<file path="src/rtl/debounce_pkg.sv">
// Shared widths, default parameters and named button indices for the
// push-button debouncer.
package debounce_pkg;

  localparam int CNT_W              = 4;
  localparam int N_BTN_DEF          = 5;
  localparam int STABLE_SAMPLES_DEF = 4;

  localparam int BTN_UP     = 0;
  localparam int BTN_DOWN   = 1;
  localparam int BTN_LEFT   = 2;
  localparam int BTN_RIGHT  = 3;
  localparam int BTN_CENTER = 4;

endpackage

</file>
<file path="src/rtl/debounce_channel.sv">
// One button channel: 2-flop synchronizer, stability counter, debounced level
// and registered one-cycle press/release pulses, advanced by the shared tick.
module debounce_channel
  import debounce_pkg::*;
#(
  parameter int STABLE_SAMPLES = STABLE_SAMPLES_DEF
) (
  input  logic clk,
  input  logic rst_n,
  input  logic tick,
  input  logic btn_raw,
  output logic btn_level,
  output logic btn_press,
  output logic btn_release
);

  localparam logic [CNT_W-1:0] CNT_LAST = CNT_W'(STABLE_SAMPLES - 1);

  logic             sync_q1;
  logic             sync_q2;
  logic [CNT_W-1:0] cnt;
  logic             differ;
  logic             accept;

  always_ff @(posedge clk or negedge rst_n) begin
    if (!rst_n) begin
      sync_q1 <= 1'b0;
      sync_q2 <= 1'b0;
    end else begin
      sync_q1 <= btn_raw;
      sync_q2 <= sync_q1;
    end
  end

  assign differ = sync_q2 ^ btn_level;
  assign accept = tick & differ & (cnt == CNT_LAST);

  // Any sample matching the current level restarts the run; the counter
  // never passes CNT_LAST because acceptance clears it.
  always_ff @(posedge clk or negedge rst_n) begin
    if (!rst_n) begin
      cnt         <= '0;
      btn_level   <= 1'b0;
      btn_press   <= 1'b0;
      btn_release <= 1'b0;
    end else begin
      btn_press   <= accept & sync_q2;
      btn_release <= accept & ~sync_q2;
      if (tick) begin
        if (!differ || accept) begin
          cnt <= '0;
        end else begin
          cnt <= cnt + 1'b1;
        end
        if (accept) begin
          btn_level <= sync_q2;
        end
      end
    end
  end

endmodule

</file>
<file path="src/rtl/button_debouncer.sv">
// Multi-channel button debouncer: turns the slow clk_debounce square wave
// into a one-cycle sample tick and fans it out to per-button channels.
module button_debouncer
  import debounce_pkg::*;
#(
  parameter int N_BTN          = N_BTN_DEF,
  parameter int STABLE_SAMPLES = STABLE_SAMPLES_DEF
) (
  input  logic             clk,
  input  logic             rst_n,
  input  logic             clk_debounce,
  input  logic [N_BTN-1:0] btn_raw,
  output logic [N_BTN-1:0] btn_level,
  output logic [N_BTN-1:0] btn_press,
  output logic [N_BTN-1:0] btn_release
);

  logic s1;
  logic s2;
  logic s3;
  logic tick;

  // clk_debounce is treated purely as data: synchronize, then detect its rise.
  always_ff @(posedge clk or negedge rst_n) begin
    if (!rst_n) begin
      s1 <= 1'b0;
      s2 <= 1'b0;
      s3 <= 1'b0;
    end else begin
      s1 <= clk_debounce;
      s2 <= s1;
      s3 <= s2;
    end
  end

  assign tick = s2 & ~s3;

  for (genvar i = 0; i < N_BTN; i++) begin : g_chan
    debounce_channel #(
      .STABLE_SAMPLES(STABLE_SAMPLES)
    ) u_chan (
      .clk        (clk),
      .rst_n      (rst_n),
      .tick       (tick),
      .btn_raw    (btn_raw[i]),
      .btn_level  (btn_level[i]),
      .btn_press  (btn_press[i]),
      .btn_release(btn_release[i])
    );
  end

endmodule

</file>
<file path="config.mk">
export PLATFORM = asap7
export DESIGN_NAME = button_debouncer
export DESIGN_NICKNAME = d
export VERILOG_FILES = /design/src/rtl/debounce_pkg.sv /design/src/rtl/debounce_channel.sv /design/src/rtl/button_debouncer.sv
export SDC_FILE = /design/constraint.sdc
export NUM_CORES = 1
export LEC_CHECK = 0
export BUFFER_PORTS_ARGS = -buffer_cell BUFx4_ASAP7_75t_R
export CORE_MARGIN = 3
export CORE_UTILIZATION = 55
export CORNER = BC
export CTS_CLUSTER_DIAMETER = 5
export CTS_CLUSTER_SIZE = 40
export DETAILED_ROUTE_END_ITERATION = 10
export GPL_TIMING_DRIVEN = 0
export PLACE_DENSITY = 0.79
export REMOVE_ABC_BUFFERS = 1
export SYNTH_ARGS = -nofsm -noshare
export SYNTH_HDL_FRONTEND = slang
export SYNTH_SLANG_ARGS = --single-unit
</file>
<file path="constraint.sdc">
# times in ps, capacitances in fF
create_clock -name clk -period 234 [get_ports clk]
set_input_delay 23.4 -clock clk [delete_from_list [all_inputs] [get_ports clk]]
set_output_delay 23.4 -clock clk [all_outputs]
set_load 2 [all_outputs]
</file>
==> results of run 1 <==
==> registers in the layout, indices dropped and copies added, names as in the netlist <==
name,cells
g_chan.u_chan.sync_q2,5
g_chan.u_chan.cnt,20
g_chan.u_chan.btn_release,5
g_chan.u_chan.btn_press,5
s3,1
g_chan.u_chan.btn_level,5
g_chan.u_chan.sync_q1,5
s1,1
s2,1
==> worst max path at each step <==
stage	from	endpoint	depth (start not counted)
2_1_floorplan	s3$_DFF_PN0_	g_chan[1].u_chan.btn_level$_DFFE_PN0P_	3
3_3_place_gp	s3$_DFF_PN0_	g_chan[1].u_chan.btn_level$_DFFE_PN0P_	3
3_5_place_dp	s3$_DFF_PN0_	g_chan[1].u_chan.btn_level$_DFFE_PN0P_	3
4_1_cts	s3$_DFF_PN0_	g_chan[0].u_chan.cnt[2]$_DFFE_PN0P_	3
5_1_grt	s3$_DFF_PN0_	g_chan[0].u_chan.cnt[2]$_DFFE_PN0P_	3
6_report	s3$_DFF_PN0_	g_chan[0].u_chan.cnt[2]$_DFFE_PN0P_	3
==> layer usage <==
| layer | track usage | part of all wire | up-vias |
|---|---|---|---|
| M5 | 0.01172 | 0.047 | 0 |
| M3 | 0.06850 | 0.53 | 89 |
| M1 | - | - | 751 |
| M6 | 0 | 0 | 0 |
| M4 | 0.01380 | 0.072 | 20 |
| M7 | 0 | 0 | - |
| M2 | 0.06458 | 0.35 | 1088 |
==> stage by stage <==
stage | utilization | power, mW | setup slack (ps) | hold WS, ps | instance area [µm²]
final | 0.6948 | 0.9024 | 25.77 | 1.675 | 38.84
after CTS | 0.6948 | 0.9064 | 25.75 | 6.241 | 38.84
after global placement | 0.6659 | 0.7434 | 28.73 | 29.74 | 37.22
after floorplan | - | 0.6778 | 48.53 | 6.497 | 33.40
after global routing | 0.6948 | 0.9385 | 18.23 | 2.159 | 38.84
after detailed placement | 0.6659 | 0.7518 | 28.60 | 29.75 | 37.22
==> cells by family (layout without fill, tap and decap cells) <==
kind of cell,count (synthesis),in the layout
AO/OA/AOI/OAI,38,38
XOR/XNOR,9,9
buffers and inverters,61,84
flip-flops,48,48
other,1,48
AND/OR/NAND/NOR,52,52
==> final cells by class <==
| cell class | count | area, µm² | share of cell area |
|---|---|---|---|
| inverters | 42 | 1.895 | 0.04880 |
| repair buffers | 35 | 3.193 | 0.08221 |
| tie cells | 48 | 2.100 | 0.05405 |
| flip-flops and latches | 48 | 18.20 | 0.4685 |
| clock buffers | 7 | 0.6707 | 0.01727 |
| multi-input cells | 99 | 11.21 | 0.2887 |
| well taps | 54 | 1.575 | 0.04054 |
==> synth_stat cells <==
cell and number:
DFFASRHQNx1 48, INVx1 40, AO21x1 17, BUFx2 17, AND3x1 11, OA21x2 8
AND4x2 6, NOR2x1 6, AO22x1 5, XOR2x2 5, AND4x1 4, OAI21x1 4
AND2x2 3, AND2x4 3, AND5x1 3, AOI21x1 3, NAND2x1 3, NOR2x2 2
OR4x1 2, OR4x2 2, OR5x1 2, XNOR2x1 2, XOR2x1 2, AND5x2 1
BUFx12f 1, BUFx3 1, INVx2 1, INVx4 1, NAND3x1 1, NOR3x2 1
OAI22x1 1, OR2x2 1, OR3x1 1, TIEHIx1 1
==> where the power goes <==
group | switching (mW) | internal (mW)
combinational | 0.163 | 0.164
sequential | 0.0807 | 0.339
clock | 0.0917 | 0.0635
total | 0.335 | 0.567
==> worst max-delay path, stage by stage, from the launching register on <==
cell and delay (ps):
DFFASRHQNx1 80, NAND2x1 76, AO21x1 22, OA21x2 16
==> run_results.csv, run 1 <==
group,metric,value,unit
status,outcome,"finished, final reports clean",
die,core-area,55.90,µm²
min_path,hp-class,"in2async",
die,rows,27,
clocking,htree_levels,2,
place,io_buffers,22,
synthesis,synth_comb_area_leader,"simple AND/OR/NAND/NOR gates",
routing,routedWlPerCell,1.462,µm
timing,skew,5.039,ps
die,start_util,0.5892,
timing,max_freq,4802,MHz
routing,drc_errors,0,
finish,n_fill_cell,290,
synthesis,synth_xor_xnor_area_share,0.04560,
die,io-pin-count,23,
synthesis,syn_area_per_cell,0.1576,µm²
synthesis,synthCells,209,
critical_path,r2r_end,"g_chan[0].u_chan.cnt[2]$_DFFE_PN0P_",
clocking,numCtsBuffers,5,
synthesis,ys_warn_count,1,
power,vdd_ir_drop_max,0.004943,V
critical_path,timing.reg2reg.setup_slack,26,ps
synthesis,synthAdderAreaFrac,0,
grt,overflow,0,
clocking,clock_path_buffers,2,
timing,maxSlewHeadroom,0.6208,
die,dieArea,188.7,µm²
finish,drive_above_1_share,0.2724,
grt,grt_pass1_wl,840,µm
synthesis,yosys.area.top_type_share,0.5525,
critical_path,arrival,236,ps
routing,vias_per_cell,5.850,
critical_path,r2r_cells,3,
finish,fin_cells,333,
clocking,cts_hold_buf,13,
routing,via_count,1948,
timing,min_period_over_period,0.8899,
clocking,cts_setup_buffers,0,
synthesis,yosys.area.top_type,"DFFASRHQNx1",
place,dp_hpwl,358.2,µm
place,dp_cells,313,
finish,area_growth,17.93,%
critical_path,required,262,ps
finish,most-common-layout-cells,"48 x DFFASRHQNx1, 48 x TIEHIx1, 40 x INVx1",
synthesis,synth.area.top_cells,"DFFASRHQNx1 55%, INVx1 5.3%, AO21x1 4.5%, BUFx2 3.8%, AND3x1 2.9%",
clocking,clock_sinks,48,
finish,fin_nets,287,
die,fp.dieW,13.74,µm
synthesis,synth_cell_types,34,
grt,grt_pass1_vias,1830,
critical_path,crit_path_end_kind,"flop",
grt,grt_max_degree,49,
timing,drv_slew,0,
synthesis,netlist_area,32.94,µm²
die,die_h,13.74,µm
critical_path,crit_type,"reg2reg",
clocking,worstSkewPairLatency,41,ps
synthesis,yosys.area_share.simple,0.1757,
critical_path,cp_max_fo,22,
clocking,clockRootBuffer,"BUFx2",
clocking,cts_tree,"done",
routing,drt-initial-drc-count,51,
routing,m2_length,172,µm
routing,wl,487,µm
timing,setup_viol,0,
power,p_leak,16.79,nW
timing,tightest_slew,121.4,ps
finish,diodes,0,
synthesis,ys_ff_latch,48,
routing,ant_nets,0,
timing,fin_setup_tns,0,ps
routing,drtPass1Iterations,4,
timing,finalCriticalPeriod,208.2,ps
routing,routed-wl-m4,35,µm
place,gp_congestion,0.5262,
grt,grt.total_usage,0.03276,
synthesis,synth_compound_area_frac,0.1191,
clocking,cts-resized-gates,0,
synthesis,seq_area_frac_synth,0.5525,
routing,m3_length,256,µm
run,cap_violations,0,
power,power_density,23230,mW/mm²
timing,rsz0062_at_grt,"false",
critical_path,cp-start-kind,"flop",
timing,finalHoldViolations,0,
critical_path,rr_startpoint,"s3$_DFF_PN0_",
clocking,path_clk_slew,31,ps
Power figures use the tool's default switching activity.
==> inputs of run 2 (changes only) <==
--- a/config.mk
+++ b/config.mk
@@ -12,8 +12,8 @@
 export CTS_CLUSTER_DIAMETER = 5
 export CTS_CLUSTER_SIZE = 40
 export DETAILED_ROUTE_END_ITERATION = 10
-export GPL_TIMING_DRIVEN = 0
 export PLACE_DENSITY = 0.79
+export RECOVER_POWER = 50
 export REMOVE_ABC_BUFFERS = 1
 export SYNTH_ARGS = -nofsm -noshare
 export SYNTH_HDL_FRONTEND = slang
==> run_results.csv, run 2 (synthesis gave the netlist of run 1 again) <==
group,metric,value,unit
status,outcome,"finished, final reports clean",
timing,min_period_over_period,0.7954,
clocking,cts_tree,"done",
timing,max_freq,5373,MHz
finish,multiInputGateArea,11.21,µm²
finish,top_register,"g_chan.u_chan.cnt",
die,fp.dieW,13.74,µm
min_path,hp-class,"in2reg",
finish,ff_latch_area,18.20,µm²
grt,grt_max_degree,49,
grt,grt.total_usage,0.03201,
finish,drive_above_1_share,0.2724,
clocking,clock_sinks,48,
clocking,clock_path_buffers,2,
routing,vias_per_cell,5.880,
die,core-area,55.90,µm²
die,io-pin-count,23,
clocking,cts_hold_buf,13,
power,p_leak,16.65,nW
die,start_util,0.5892,
timing,finalHoldViolations,0,
routing,drt-initial-drc-count,72,
die,dieArea,188.7,µm²
routing,wl,476,µm
timing,setup_slack,47.88,ps
grt,grt_pass1_vias,1780,
clocking,cts-resized-gates,0,
timing,tightest_slew,150.6,ps
place,post-place-ws,55.29,ps
timing,maxSlewHeadroom,0.5294,
routing,via_count,1958,
die,die_h,13.74,µm
place,dp_cells,315,
clocking,htree_levels,2,
finish,diodes,0,
clocking,cts_setup_buffers,0,
place,io_buffers,22,
clocking,path_clk_slew,28,ps
routing,ant_nets,0,
timing,drv_slew,0,
place,dp_hpwl,355.3,µm
finish,largest_register_ff_count,20,
power,vdd_ir_drop_max,0.004436,V
finish,fin_cells,333,
critical_path,cp-start-kind,"flop",
clocking,worstSkewPairLatency,40,ps
timing,finalCriticalPeriod,186.1,ps
routing,drtPass1Iterations,2,
critical_path,arrival,214,ps
clocking,numCtsBuffers,5,
critical_path,cp_max_fo,14,
place,gp_congestion,0.5451,
critical_path,required,262,ps
routing,routedWlPerCell,1.429,µm
finish,fin_nets,289,
grt,overflow,0,
finish,area_growth,17.44,%
finish,n_fill_cell,290,
routing,drc_errors,0,
finish,most-common-layout-cells,"48 x DFFASRHQNx1, 48 x TIEHIx1, 40 x INVx1",
timing,setup_viol,0,
critical_path,crit_type,"reg2reg",
grt,grt_pass1_wl,823,µm
clocking,clockRootBuffer,"BUFx2",
timing,fin_setup_tns,0,ps
die,rows,27,
timing,skew,3.643,ps
critical_path,crit_path_end_kind,"flop",
timing,rsz0062_at_grt,"false",
timing,whs,7.956,ps
power,power_density,22330,mW/mm²
run,cap_violations,0,
## run 2: cell types whose count changed in the layout (fill, tap and decap cells not counted)
cell / previous run / this run
BUFx3: 0 / 2
BUFx4: 22 / 21
BUFx12: 1 / 0
## run 2: worst max-delay path, cell delays in order (launching register included)
cell,delay (ps)
DFFASRHQNx1,60
INVx4,17
NAND2x1,30
BUFx3,29
OR4x1,17
OA21x2,15
## run 2: where the power goes
group	total (mW)	leakage, nW	internal (mW)	switching, mW
Clock	0.117	0.217	0.0293	0.0879
Sequential	0.419	5.27	0.340	0.0798
Combinational	0.327	11.2	0.165	0.162
## run 2: per-layer routing
| layer | routed length (µm) | GRT usage |
|---|---|---|
| M2 | 175 | 0.06747 |
| M3 | 240 | 0.06072 |
| M4 | 35 | 0.01401 |
| M5 | 25 | 0.01423 |
| M6 | 0 | 0 |
| M7 | 0 | 0 |
## run 2: cell type report
type / instances / area share
Sequential cell: 48 / 0.4704
Multi-Input combinational cell: 99 / 0.2899
Timing Repair Buffer: 37 / 0.08632
Tie cell: 48 / 0.05428
Inverter: 42 / 0.04900
Tap cell: 54 / 0.04071
Clock buffer: 5 / 0.009423
## run 2: through the flow
| stage | power [mW] | instance area [µm²] | util |
|---|---|---|---|
| after floorplan | 0.6778 | 33.40 | - |
| after global placement | 0.7457 | 37.40 | 0.6690 |
| after detailed placement | 0.7508 | 37.40 | 0.6690 |
| after CTS | 0.8660 | 38.71 | 0.6925 |
| after global routing | 0.8968 | 38.68 | 0.6920 |
| final | 0.8637 | 38.68 | 0.6920 |
## run 2: path summary, 6_finish.rpt
kind	start	endpoint	slack, ps	cells past startpoint
setup / recovery	s2$_DFF_PN0_	g_chan[1].u_chan.btn_level$_DFFE_PN0P_	48	5
hold / removal	btn_raw[1]	g_chan[1].u_chan.sync_q1$_DFF_PN0_	8	3
setup reg to reg	s2$_DFF_PN0_	g_chan[1].u_chan.btn_level$_DFFE_PN0P_	48	5
hold reg to reg	g_chan[4].u_chan.sync_q1$_DFF_PN0_	g_chan[4].u_chan.sync_q2$_DFF_PN0_	30	1
max in group asynchronous	rst_n	g_chan[4].u_chan.btn_press$_DFF_PN0_	183	2
min in group asynchronous	rst_n	g_chan[3].u_chan.btn_level$_DFFE_PN0P_	20	2
==> inputs of run 3 (changes only) <==
--- a/config.mk
+++ b/config.mk
@@ -5,6 +5,7 @@
 export SDC_FILE = /design/constraint.sdc
 export NUM_CORES = 1
 export LEC_CHECK = 0
+export ABC_AREA = 1
 export BUFFER_PORTS_ARGS = -buffer_cell BUFx4_ASAP7_75t_R
 export CORE_MARGIN = 3
 export CORE_UTILIZATION = 55
==> constraint.sdc (replaced) <==
# times in ps, capacitances in fF
create_clock -name clk -period 180 [get_ports clk]
set_input_delay 18 -clock clk [delete_from_list [all_inputs] [get_ports clk]]
set_output_delay 18 -clock clk [all_outputs]
set_load 2 [all_outputs]
==> run_results.csv, run 3 <==
group,metric,value,unit
clocking,numCtsBuffers,5,
synthesis,seq_area_frac_synth,0.5440,
clocking,clock_path_buffers,2,
synthesis,synth_cell_types,24,
min_path,hold_path_startpoint,"btn_raw[4]",
timing,rsz0062_at_grt,"false",
power,p_seq_frac,0.426,
power,swShare,0.3758,
clocking,worstSkewPairLatency,41,ps
finish,drive_above_1_share,0.3163,
synthesis,yosys.area.top_type,"DFFASRHQNx1",
power,power,1.222,mW
synthesis,netlist_area,33.45,µm²
routing,routed-wl-m4,35,µm
synthesis,synth.most_common_cell,"DFFASRHQNx1",
critical_path,crit_path_end_kind,"flop",
synthesis,ys_ff_latch,48,
clocking,clock_sinks,48,
critical_path,arrival,205,ps
timing,max_freq,5668,MHz
synthesis,syn_area_per_cell,0.1608,µm²
grt,overflow,0,
finish,diodes,0,
finish,n_fill_cell,285,
power,comb_power_share,0.396,
finish,fin_nets,301,
die,start_util,0.5942,
routing,ant_nets,0,
routing,wl,482,µm
power,power_frac_clock,0.178,
power,p_switching,0.4593,mW
critical_path,required,208,ps
finish,most-common-layout-cells,"48 x DFFASRHQNx1, 48 x TIEHIx1, 30 x INVx1",
run,cap_violations,0,
place,io_buffers,22,
power,internal_power,0.7628,mW
die,fp.dieW,13.80,µm
finish,fin_util,0.7224,
clocking,cts_tree,"done",
critical_path,worstSetupStartpoint,"s2$_DFF_PN0_",
synthesis,synthAdderAreaFrac,0,
routing,drc_errors,0,
timing,skew,4.356,ps
critical_path,rr_startpoint,"s2$_DFF_PN0_",
routing,drt-initial-drc-count,79,
synthesis,ys_warn_count,1,
grt,grt_pass1_wl,808,µm
routing,drtPass1Iterations,4,
power,power_density,30050,mW/mm²
timing,tightest_slew,145.7,ps
synthesis,synth_xor_xnor_area_share,0.08152,
synthesis,yosys.area_share.simple,0.2184,
finish,area_growth,21.58,%
timing,setup_viol,0,
grt,grt.total_usage,0.03185,
critical_path,r2r_cells,5,
clocking,cts-resized-gates,0,
routing,m3_length,260,µm
critical_path,cp-endpoint,"g_chan[1].u_chan.cnt[2]$_DFFE_PN0P_",
die,core-area,56.29,µm²
place,gp_congestion,0.5313,
place,dp_hpwl,353.4,µm
finish,largest_register_ff_count,20,
timing,maxSlewHeadroom,0.5446,
finish,top_register,"g_chan.u_chan.cnt",
timing,min_period_over_period,0.9801,
die,io-pin-count,23,
timing,whs,13.99,ps
routing,vias_per_cell,5.333,
die,dieArea,190.4,µm²
synthesis,synth_common_cells,"48 x DFFASRHQNx1, 30 x INVx1, 23 x NOR2x1, 16 x NAND2x1, 15 x BUFx2",
clocking,htree_levels,2,
die,die_h,13.80,µm
critical_path,r2r_end,"g_chan[1].u_chan.cnt[2]$_DFFE_PN0P_",
min_path,hp-class,"in2reg",
timing,finalHoldViolations,0,
grt,grt_max_degree,46,
critical_path,crit_type,"reg2reg",
synthesis,synthCells,208,
critical_path,cp_max_fo,7,
timing,drv_slew,0,
synthesis,synth.area.top_cells,"DFFASRHQNx1 54%, NOR2x1 6.0%, OAI21x1 4.5%, XOR2x2 4.3%, NAND2x1 4.2%",
power,p_leak,18.66,nW
synthesis,synth_flop_cell,"DFFASRHQNx1",
synthesis,async_reset_ff_frac,1.000,
critical_path,cp-start-kind,"flop",
grt,grt_pass1_vias,1740,
routing,routedWlPerCell,1.385,µm
synthesis,synth_comb_area_leader,"simple AND/OR/NAND/NOR gates",
die,rows,27,
power,vdd_ir_drop_max,0.006329,V
synthesis,yosys.area.top_type_share,0.5440,
critical_path,timing.reg2reg.setup_slack,4,ps
clocking,clockRootBuffer,"BUFx2",
routing,via_count,1856,
clocking,path_clk_slew,30,ps
timing,finalCriticalPeriod,176.4,ps
routing,m2_length,169,µm
status,outcome,"finished, final reports clean",
timing,fin_setup_tns,0,ps
synthesis,synth_compound_area_frac,0.06800,
## run 3: changes by cell type in the layout (fill, tap and decap cells not counted), sizes merged, moves of 4 or more
cell	change
AND3	-8
AND4	-10
AO21	-15
AO22	-5
BUF	+13
INV	-8
NAND2	+17
NOR2	+19
OA21	-8
OAI21	+9
OR4	-4
XNOR2	+6
## run 3: worst min-delay path by stage
stage                                                         to  slack (ps)  depth (start not counted)
after detailed placement                            s1$_DFF_PN0_          24                          1
after floorplan           g_chan[0].u_chan.btn_level$_DFFE_PN0P_           1                          0
after CTS                                           s1$_DFF_PN0_         0.3                          3
after global routing          g_chan[4].u_chan.sync_q1$_DFF_PN0_          11                          4
final                         g_chan[4].u_chan.sync_q1$_DFF_PN0_          14                          4
after global placement                              s1$_DFF_PN0_          24                          1
## run 3: power groups by stage
| stage | sequential (mW) | combinational, mW | clock (mW) |
|---|---|---|---|
| 2_1_floorplan | 0.523 | 0.401 | 0 |
| 3_3_place_gp | 0.528 | 0.470 | 0 |
| 3_5_place_dp | 0.531 | 0.475 | 0 |
| 4_1_cts | 0.521 | 0.483 | 0.222 |
| 5_1_grt | 0.526 | 0.508 | 0.233 |
| 6_report | 0.520 | 0.484 | 0.218 |
## run 3: final cells by class
| cell class | count | area [µm²] | share of cell area |
|---|---|---|---|
| tie | 48 | 2.100 | 0.05163 |
| clock buffer | 7 | 0.7144 | 0.01757 |
| inverter | 33 | 1.516 | 0.03729 |
| timing repair buffer | 48 | 4.184 | 0.1029 |
| sequential | 48 | 18.20 | 0.4475 |
| tap | 54 | 1.575 | 0.03872 |
| multi-input combinational | 109 | 12.31 | 0.3026 |
| clock inverter | 1 | 0.07290 | 0.001793 |
## run 3: kinds of logic after synthesis
family,count (synthesis)
and+or+nand+nor,72
AOI/OAI and AO/OA,20
DFF,48
other,1
buffers and inverters,50
xor gates and xnor gates,17
## run 3: layer usage
| layer | GRT usage | up-vias | share of wire |
|---|---|---|---|
| M1 | - | 738 | - |
| M2 | 0.06233 | 1028 | 0.35 |
| M3 | 0.06562 | 67 | 0.54 |
| M4 | 0.01517 | 23 | 0.073 |
| M5 | 0.01166 | 0 | 0.035 |
| M6 | 0 | 0 | 0 |
| M7 | 0 | - | 0 |
## run 3: repair_timing
| item | CTS | global route |
|---|---|---|
| endpoints found under the hold margin | 54 | 6 |
| setup buffers | 0 | 1 |
| setup endpoints to repair | 0 | 2 |
| hold buffers | 15 | 6 |
## run 3: through the flow
step / instance area, µm² / instances / worst slack, ps
2_1_floorplan: 34.12 / 238 / 11.02
3_3_place_gp: 38.29 / 318 / 12.46
3_5_place_dp: 38.29 / 318 / 9.754
4_1_cts: 40.17 / 341 / 4.722
5_1_grt: 40.66 / 348 / 0.4051
6_report: 40.66 / 348 / 3.577
## run 3: worst max-delay path, stage by stage, from the launching register on
cell,delay [ps]
DFFASRHQNx1,59
NOR2x2,25
BUFx3,25
NAND3x1,18
XOR2x2,28
NOR2x2,6
